[src/rtl/bitstream_pkg.sv]
// bitstream_pkg: shared types and constants for the bitstream integrator scheduler
package bitstream_pkg;
  typedef enum logic [1:0] {IDLE, CAPTURE, WAIT, RESULT} sched_state_t;
  localparam int RESULT_W = 32;
  localparam int RES_LAT_DEF = 2;
endpackage

[src/rtl/rr_arbiter.sv]
// rr_arbiter: combinational round-robin pick of the first request at or after ptr
module rr_arbiter #(
  parameter int NCH = 4,
  localparam int CH_W = $clog2(NCH)
) (
  input  logic [NCH-1:0]  req,
  input  logic [CH_W-1:0] ptr,
  output logic [NCH-1:0]  gnt,
  output logic [CH_W-1:0] idx
);
  logic [2*NCH-1:0] dbl;
  logic [NCH-1:0] rot;
  assign dbl = {req, req} >> ptr;
  assign rot = dbl[NCH-1:0];
  // Scan from the farthest offset down so the nearest set bit wins
  always_comb begin
    gnt = '0;
    idx = '0;
    for (int i = NCH - 1; i >= 0; i--)
      if (rot[i]) idx = CH_W'((int'(ptr) + i) % NCH);
    gnt[idx] = |req;
  end
endmodule

[src/rtl/bitstream_integ_sched.sv]
// bitstream_integ_sched: time-multiplexes one integrator among NCH bitstream sources
module bitstream_integ_sched import bitstream_pkg::*; #(
  parameter int NCH = 4,
  parameter int LEN_W = 16,
  parameter int RES_LAT = RES_LAT_DEF,
  localparam int CH_W = $clog2(NCH)
) (
  input  logic                clk,
  input  logic                n_rst,
  input  logic [NCH-1:0]      req,
  input  logic [LEN_W-1:0]    window_len,
  input  logic [NCH-1:0]      src_x,
  output logic                x,
  output logic                capture,
  input  logic [RESULT_W-1:0] int_y,
  output logic [NCH-1:0]      grant,
  output logic                busy,
  output logic                res_valid,
  input  logic                res_ready,
  output logic [RESULT_W-1:0] res_data,
  output logic [CH_W-1:0]     res_ch
);
  sched_state_t state;
  logic [CH_W-1:0] rr_ptr, gidx, arb_idx;
  logic [NCH-1:0] arb_gnt;
  logic [LEN_W-1:0] len_cnt;
  rr_arbiter #(.NCH(NCH)) u_arb (.req(req), .ptr(rr_ptr), .gnt(arb_gnt), .idx(arb_idx));
  assign x = |(src_x & grant);
  assign busy = state != IDLE;
  // len_cnt counts down the capture window, then is reused for the output latency wait
  always_ff @(posedge clk or negedge n_rst)
    if (!n_rst) begin
      state <= IDLE;
      grant <= '0;
      gidx <= '0;
      capture <= 1'b0;
      res_valid <= 1'b0;
      res_data <= '0;
      res_ch <= '0;
      rr_ptr <= '0;
      len_cnt <= '0;
    end else
      case (state)
        IDLE: if (|req) begin
          grant <= arb_gnt;
          gidx <= arb_idx;
          rr_ptr <= (arb_idx == CH_W'(NCH - 1)) ? '0 : arb_idx + 1'b1;
          len_cnt <= window_len - 1'b1;
          capture <= |window_len;
          res_valid <= ~|window_len;
          res_data <= '0;
          res_ch <= arb_idx;
          state <= (|window_len) ? CAPTURE : RESULT;
        end
        CAPTURE: if (len_cnt == '0) begin
          capture <= 1'b0;
          len_cnt <= LEN_W'(RES_LAT);
          state <= WAIT;
        end else len_cnt <= len_cnt - 1'b1;
        WAIT: if (len_cnt == '0) begin
          res_data <= int_y;
          res_ch <= gidx;
          res_valid <= 1'b1;
          state <= RESULT;
        end else len_cnt <= len_cnt - 1'b1;
        RESULT: if (res_ready) begin
          res_valid <= 1'b0;
          grant <= '0;
          state <= IDLE;
        end
      endcase
endmodule
[config.mk]
export PLATFORM = ihp-sg13g2
export DESIGN_NAME = bitstream_integ_sched
export DESIGN_NICKNAME = d
export VERILOG_FILES = /design/src/rtl/bitstream_pkg.sv /design/src/rtl/rr_arbiter.sv /design/src/rtl/bitstream_integ_sched.sv
export SDC_FILE = /design/constraint.sdc
export NUM_CORES = 1
export LEC_CHECK = 0
export ABC_AREA = 1
export BUFFER_PORTS_ARGS = -buffer_cell sg13g2_buf_2
export CAP_MARGIN = 20
export CORE_MARGIN = 20
export CORE_UTILIZATION = 25
export CTS_CLUSTER_DIAMETER = 80
export DETAILED_ROUTE_END_ITERATION = 10
export GPL_TIMING_DRIVEN = 0
export SYNTH_ARGS = -nofsm -noshare
export SYNTH_HDL_FRONTEND = slang
export SYNTH_SLANG_ARGS = --single-unit
export TNS_END_PERCENT = 100
[constraint.sdc]
create_clock -name clk -period 5 [get_ports clk]
set_input_delay 0.25 -clock clk [delete_from_list [all_inputs] [get_ports clk]]
set_output_delay 0.25 -clock clk [all_outputs]
set_load 0.01 [all_outputs]
Yosys cells after proc, flatten, opt, wreduce, memory -nomap -nowiden
Index checks and enable logic that the tools add are counted.
{"block": "classes", "addsub": 6, "mul": 0, "n_div": 0, "order_cmp": 2, "eq_ne": 9, "shift": 1, "muxes": 33, "bitwise_logic": 2, "n_reduce_logical": 20}
{"cell": "$mux 32", "n": 2}
{"cell": "$pmux 32 s2", "n": 1}
{"cell": "$mux 16", "n": 3}
{"cell": "$pmux 16 s3", "n": 1}
{"cell": "$sub 16x1->16 const B", "n": 2}
{"cell": "$mux 2", "n": 12}
{"cell": "$logic_not 16->1", "n": 1}
{"cell": "$reduce_or 16->1", "n": 1}
{"cell": "$reduce_and 3->1", "n": 4}
{"cell": "$ne 2x2->1 const B", "n": 5}
{"cell": "$and 4x4->4", "n": 2}
{"cell": "$mux 4", "n": 2}
{"cell": "$pmux 2 s4", "n": 1}
{"cell": "$pmux 4 s2", "n": 1}
{"cell": "$reduce_and 4->1", "n": 2}
{"cell": "$reduce_bool 2->1", "n": 4}
{"cell": "$reduce_or 4->1", "n": 2}
{"cell": "$shr 8x2->4", "n": 1}
{"cell": "$eq 2x2->1 const B", "n": 3}
{"cell": "$mux 1", "n": 6}
{"cell": "$reduce_bool 3->1", "n": 2}
{"cell": "$add 2x1->2 const B", "n": 2}
{"cell": "$add 2x2->2 const B", "n": 2}
{"cell": "$pmux 2 s2", "n": 1}
{"cell": "10 further kinds", "n": 10}
{"block": "word_totals", "regBits": 62, "latch_bits": 0, "ramBits": 0, "rom_bits": 0, "in_bits": 59, "output_inout_bits": 42, "elab_cells": 82, "mem_count": 0}

Logic depth before layout (Yosys ltp)
Gate-level depths: netlist of run 1.
{"block": "logic_depth", "ltp_word": 12, "mapped_depth": 12, "depth_no_buf": 12}

By module
Synthesis of run 1 repeated with hierarchy kept, for this count alone.
{"block": "hier_totals", "cells_unflattened": 475, "area_unflattened_um2": 6624.3}
{"module": "bitstream_integ_sched", "n_inst": 1, "cells_each": 419, "area_each_um2": 6119.9}
{"module": "rr_arbiter", "n_inst": 1, "cells_each": 56, "area_each_um2": 504.4}

Worst setup path before layout of run 1
Ideal clock, no wire load.
{"block": "synth_timing", "path_kind": "register -> register", "start": "reg len_cnt[0]", "end": "reg len_cnt[10]", "setup_time_ns": 0.123, "arrival_time_ns": 1.578, "slack_ns": 3.299, "path_stages_with_launch": 13, "n_path_buf": 2, "cell_sequence": "dfrbpq_1 -> nor2_2 -> nand4_1 -> nor3_2 -> nand4_1 -> nor3_2 -> nand3_1 -> nor2_2 -> buf_8 -> nand2_2 -> buf_4 -> nand3_1 -> a21oi_1"}
{"block": "synth_between", "elab_chain_cells": 3, "word_cells_on_any_way": 7}
{"element": "start, declared", "line": "bitstream_integ_sched.sv:26", "rtl": "logic [LEN_W-1:0] len_cnt;"}
{"element": "start signal, assigned", "line": "bitstream_integ_sched.sv:48", "rtl": "len_cnt <= window_len - 1'b1;"}
{"element": "start signal, assigned", "line": "bitstream_integ_sched.sv:57", "rtl": "len_cnt <= LEN_W'(RES_LAT);"}
{"element": "start signal, assigned", "line": "bitstream_integ_sched.sv:59", "rtl": "end else len_cnt <= len_cnt - 1'b1;"}
{"element": "$sub 16x1->16 / $logic_not 16->1 (equally long branches)"}
{"element": "$mux 16, or another cell as far along", "line": "bitstream_integ_sched.sv:60", "rtl": "WAIT: if (len_cnt == '0) begin"}
{"element": "$pmux 16 s3 / $reduce_and 3->1 (equally long branches)"}
Several ways; a longest one is shown, not always the timed one. The select of a mux whose other input is x is not followed.
A chain may end at the register's enable or synchronous reset.

Worst setup path after layout of run 1
{"block": "layout_timing", "start": "reg len_cnt[0]", "end": "reg res_data[15]"}
{"block": "layout_between", "elab_chain_cells": 3}
{"element": "$logic_not 16->1", "line": "bitstream_integ_sched.sv:60"}
{"element": "$ne 2x2->1 (no line)"}
{"element": "$reduce_and 3->1 (no line)"}
{"element": "end signal, assigned", "line": "bitstream_integ_sched.sv:61", "rtl": "res_data <= int_y;"}
{"element": "end, declared", "line": "bitstream_integ_sched.sv:20", "rtl": "output logic [RESULT_W-1:0] res_data,"}
No other way between the ends.

==> flow_summary_export.csv, run 1 <==
group,metric,value,unit
synth,yosys_register_bits,62,
global_routing,grt_max_degree,17,
global_routing,grt_pass1_vias,3458,
placement,post-place-ws,2511,ps
setup_path,worstSetupStartpoint,"len_cnt[0]",
synth,synth.area.top_cells,"dfrbpq_1 (48%), o21ai_1 (9.1%), nand3_1 (8.4%)",
clock_tree,cts.sinks,62,
detailed_routing,drc_errors,0,
sta,fin_crit,2483,ps
setup_path,cp_top_family,"simple AND/OR/NAND/NOR gates",
floorplan,die_width,198.4,um
setup_path,cp_max_fo,8,
synth,synth_warnings,1,
synth,yosysTopAreaCellShare,0.4844,
sta,tightest_slew,297.0,ps
setup_path,crit_arrival,2640,ps
detailed_routing,ant_nets,0,
detailed_routing,wl,14.55,mm
sta,slew_viol_final,0,
synth,synth_seq_area_share,0.4844,
run_status,violations,"fanout limit",
layout,drive_above_1_share,0.2283,
layout,areaGrowthSynthToFinish,30.06,%
synth,avgSynthCellArea,13.90,um2
floorplan,nWellTaps,0,
pwr,powerDensity,263.7,nW/um2
placement,placed_cell_area,7395,um2
synth,syn-cell-area,6271,um2
layout,fin_util,0.3332,
clock_tree,clk_latency,290,ps
synth,synthTopCellsByCount,"inv_1 (76), o21ai_1 (63), dfrbpq_1 (62)",
pwr,p_leak,1066,nW
setup_path,cp-start-kind,"register",
synth,synth_area_leader_cell,"dfrbpq_1",
clock_tree,htree_levels,4,
clock_tree,ctsResizeCount,0,
clock_tree,clockBufferDepth,2,
placement,port_buffers,100,
sta,fin_ws,2517,ps
clock_tree,path_clk_slew,30,ps
synth,ys.flop_type,"dfrbpq_1",
setup_path,path_cells,"nor2_2, nand4_1, nor3_2, nand4_1, nor3_2, nand3_1, nor2_2, buf_8, buf_1, buf_2, buf_1, nand3_1, o21ai_1",
sta,drv_fanout,1,
setup_path,cpMaxStageDelayCell,"nand4_1",
job,drv_cap,0,
setup_path,end_kind,"register",
placement,hpwl,11.64,mm
synth,synthMostInstantiatedCell,"inv_1",
sta,setup_violations,0,
sta,final_hold_viol_count,0,
setup_path,r2r_start,"len_cnt[0]",
run_status,status,"finished, violations left",
floorplan,core-area,24470,um2
floorplan,die-area,39350,um2
clock_tree,postCtsHoldBufs,0,
global_routing,antenna_found_initial,0,
clock_tree,clock-root-buffer,"buf_8",
detailed_routing,viasPerCell,5.468,
setup_path,required,5160,ps
sta,holdWs,128.0,ps
hold_path,min_from,"int_y[2]",
clock_tree,tritoncts,"built",
sta,setup_tns,0,ps
placement,gp_congestion,0.5495,
global_routing,grt_pass1_wl,22.13,mm
setup_path,worstSetupPathType,"register to register",
sta,fin_worst_skew,4.111,ps
sta,rsz0062_at_grt,"false",
layout,antenna_cells,0,
detailed_routing,num_vias,3281,
detailed_routing,routedWlPerCell,24.26,um
setup_path,slowest_delay,320,ps
clock_tree,numCtsBuffers,17,
hold_path,hold_class,"primary input to register",
global_routing,grt_overflow,0,
detailed_routing,firstDrtPassIters,4,
layout,fin_nets,659,
floorplan,num_rows,41,
clock_tree,post-cts-setup-buffers,0,
sta,fin_crit_sh,0.4965,
global_routing,grt_usage,0.05027,
sta,slew_headroom,0.8815,
floorplan,die_h,198.4,um
pwr,max-vdd-ir-drop,1.881,mV
floorplan,start_util,0.2562,
layout,final_cell_area,8156,um2
setup_path,path_buf_inv,4,
synth,synthCells,451,
detailed_routing,drt_iter0_drc,131,
synth,synth_cell_types,27,
synth,synth_nets,510,
sta,fmax,402.8,MHz
floorplan,pin_count,101,
==> path summary, 6_finish.rpt <==
| check | depth (start not counted) | to | slack [ps] |
|---|---|---|---|
| max | 13 | res_data[15] | 2520 |
| min | 3 | res_data[2] | 130 |
| max reg2reg | 13 | res_data[15] | 2520 |
| min reg2reg | 2 | res_data[19] | 300 |
| max in group asynchronous | 5 | len_cnt[11] | 3810 |
| min in group asynchronous | 2 | res_data[18] | 330 |
==> per-stage QoR <==
step	total power, mW	cells
floorplan	1.295	451
global placement	1.453	551
detailed placement	1.493	581
CTS	2.166	600
global route	2.272	600
finish	2.150	600
==> cell families after synthesis <==
kind of cell,share of synthesized area
AOI/OAI and AO/OA,0.1299
xor gates and xnor gates,0.02546
buffers and inverters,0.09520
DFF,0.4844
muxes,0.002894
and+or+nand+nor,0.2622
==> cell type report <==
type | count | area, um2
inverters | 78 | 428.2
multi-input cells | 294 | 2636
plain buffers | 17 | 168.7
repair buffers | 130 | 1125
clock buffers | 17 | 749.3
fillers | 1622 | 16320
flip-flops and latches | 62 | 3037
clock inverters | 2 | 10.89
==> cells in the final DEF (no fill, tap or decap), drive strengths merged <==
cell    count
nand2      46
buf       164
xor2        1
nor2       45
nand4       7
mux2        1
nor2b      18
and3        1
o21ai      63
nor3        8
and2        3
dfrbpq     62
a21oi      24
inv        80
nand3b      1
nand2b      5
xnor2      10
nand3      58
a21o        2
nor4        1
==> flip-flops by register name, summed over array words and instances, names as in the netlist <==
| register | count |
|---|---|
| res_data | 32 |
| len_cnt | 16 |
| grant | 4 |
| gidx | 2 |
| res_ch | 2 |
| rr_ptr | 2 |
| state | 2 |
| capture | 1 |
| res_valid | 1 |
==> layer usage <==
metal | vias to the layer above | global-route usage | wire length [um]
Metal5 | - | 0 | 0
Metal1 | 1804 | - | -
Metal2 | 1449 | 0.1143 | 7025
Metal4 | 0 | 0 | 166
Metal3 | 28 | 0.08927 | 7361
==> where the power goes <==
part           switching, mW  internal (mW)  total, mW
logic                  0.354          0.231      0.585
registers             0.0597          0.841      0.900
clock network          0.185          0.479      0.665
total                  0.599           1.55       2.15
==> worst register-to-register path: stages (launching register included) <==
cell and delay, ps:
dfrbpq_1 210, nor2_2 100, nand4_1 250, nor3_2 230, nand4_1 320, nor3_2 140
nand3_1 200, nor2_2 100, buf_8 90, buf_1 200, buf_2 150, buf_1 180
nand3_1 120, o21ai_1 50
No activity file was read; power rests on OpenSTA's default activity.
==> run 2: changes to the inputs <==
clock period = 2.5 ns   (was 5 ns; I/O delays follow)
==> flow_summary_export.csv, run 2 (synthesis gave the netlist of run 1 again) <==
group,metric,value,unit
clock_tree,cts.sinks,62,
sta,slew_viol_final,0,
global_routing,grt_pass1_vias,3534,
global_routing,grt_usage,0.05174,
sta,tightest_slew,285.8,ps
layout,regMostFlops,"res_data",
layout,fin_nets,683,
run_status,violations,"fanout limit",
sta,drv_fanout,1,
global_routing,grt_max_degree,17,
global_routing,antenna_found_initial,0,
clock_tree,clockBufferDepth,2,
placement,hpwl,11.64,mm
pwr,powerDensity,508.6,nW/um2
layout,areaGrowthSynthToFinish,35.53,%
run_status,status,"finished, violations left",
global_routing,use_metal3,0.08997,
sta,fin_crit,2275,ps
detailed_routing,drc_errors,0,
clock_tree,numCtsBuffers,17,
floorplan,core-area,24470,um2
global_routing,use_metal4,0,
floorplan,die_width,198.4,um
setup_path,worstSetupPathType,"register to register",
hold_path,hold_class,"primary input to register",
layout,layout_common_cells,"buf_2 (111), inv_1 (78), o21ai_1 (63), dfrbpq_1 (62), nand3_1 (58)",
sta,setup_violations,0,
floorplan,pin_count,101,
sta,slew_headroom,0.8860,
setup_path,cp-start-kind,"register",
sta,rsz0062_at_grt,"false",
pwr,max-vdd-ir-drop,4.595,mV
floorplan,num_rows,41,
floorplan,die-area,39350,um2
layout,largest_register_ffs,32,
clock_tree,tritoncts,"built",
floorplan,die_h,198.4,um
global_routing,grt-busiest-layer,"Metal2",
layout,fin_util,0.3472,
layout,drive_above_1_share,0.2244,
detailed_routing,firstDrtPassIters,4,
sta,fin_crit_sh,0.9101,
placement,gp_congestion,0.5495,
global_routing,grt_pass1_wl,22.82,mm
detailed_routing,drt_iter0_drc,144,
clock_tree,htree_levels,4,
detailed_routing,routedWlPerCell,24.07,um
setup_path,cp_max_fo,8,
setup_path,crit_arrival,2440,ps
setup_path,end_kind,"register",
floorplan,start_util,0.2562,
sta,final_hold_viol_count,0,
detailed_routing,viasPerCell,5.377,
sta,fmax,439.5,MHz
setup_path,required,2660,ps
sta,fin_worst_skew,3.577,ps
layout,final_common_cell,"buf_2",
layout,antenna_cells,0,
clock_tree,path_clk_slew,30,ps
layout,reg.largest.list,"res_data (32), len_cnt (16), grant (4)",
clock_tree,clock-root-buffer,"buf_8",
pwr,p_leak,1053,nW
job,drv_cap,0,
detailed_routing,ant_nets,0,
clock_tree,clk_latency,290,ps
detailed_routing,num_vias,3355,
sta,setup_tns,0,ps
detailed_routing,wl,15.02,mm
floorplan,nWellTaps,0,
global_routing,grt_overflow,0,
placement,port_buffers,100,
global_routing,use_metal2,0.1201,
[run 2: stage by stage]
stage	hold slack (ps)	cells	area, um2	setup WS (ps)	power [mW]
2_1_floorplan	222.0	451	6271	799.1	2.591
3_3_place_gp	286.6	551	7178	417.4	2.906
3_5_place_dp	289.6	581	7395	10.72	2.987
4_1_cts	0.4899	618	8450	1.859	4.350
5_1_grt	1.014	624	8499	11.07	4.569
6_report	17.41	624	8499	224.8	4.322
[run 2: final timing paths]
kind / depth (start not counted) / from / endpoint / slack [ps]
max: 15 / len_cnt[0] / res_data[10] / 220
min: 3 / int_y[12] / res_data[12] / 20
max reg2reg: 15 / len_cnt[0] / res_data[10] / 220
min reg2reg: 2 / res_data[22] / res_data[22] / 300
max in group asynchronous: 5 / n_rst / len_cnt[11] / 1420
min in group asynchronous: 2 / n_rst / res_data[18] / 220
[run 2: area by class of cell]
class                           count  area [um2]
Fill cell                        1590       15980
Inverter                           78       428.2
Clock buffer                       17       749.3
Multi-Input combinational cell    294        2636
Sequential cell                    62        3037
Clock inverter                      2       10.89
Buffer                             17       168.7
Timing Repair Buffer              154        1468
[run 2: power by group]
group / internal [mW] / switching [mW]
clock: 0.957 / 0.368
sequential: 1.68 / 0.122
combinational: 0.482 / 0.711
[run 2: layer usage]
layer,up-vias,wire [um]
Metal2,1475,7404
Metal3,27,7434
Metal1,1853,-
Metal4,0,179
Metal5,-,0
[run 2: what timing repair did]
action	CTS	global route
resized for setup	0	2
hold buffers	18	0
endpoints found under the hold margin	18	0
setup buffers	0	6
setup endpoints to repair	0	36
[run 2: worst max-delay path: stages, from the launching register on]
cell and delay (ps):
dfrbpq_1 210, nor2_2 100, nand4_1 140, buf_2 120
nor3_2 180, nand3_1 160, nor2_1 100, nand3_1 150
nor3_1 110, nand3_1 130, nand2_1 60, buf_2 90
buf_1 170, buf_2 150, buf_1 190, o21ai_1 100
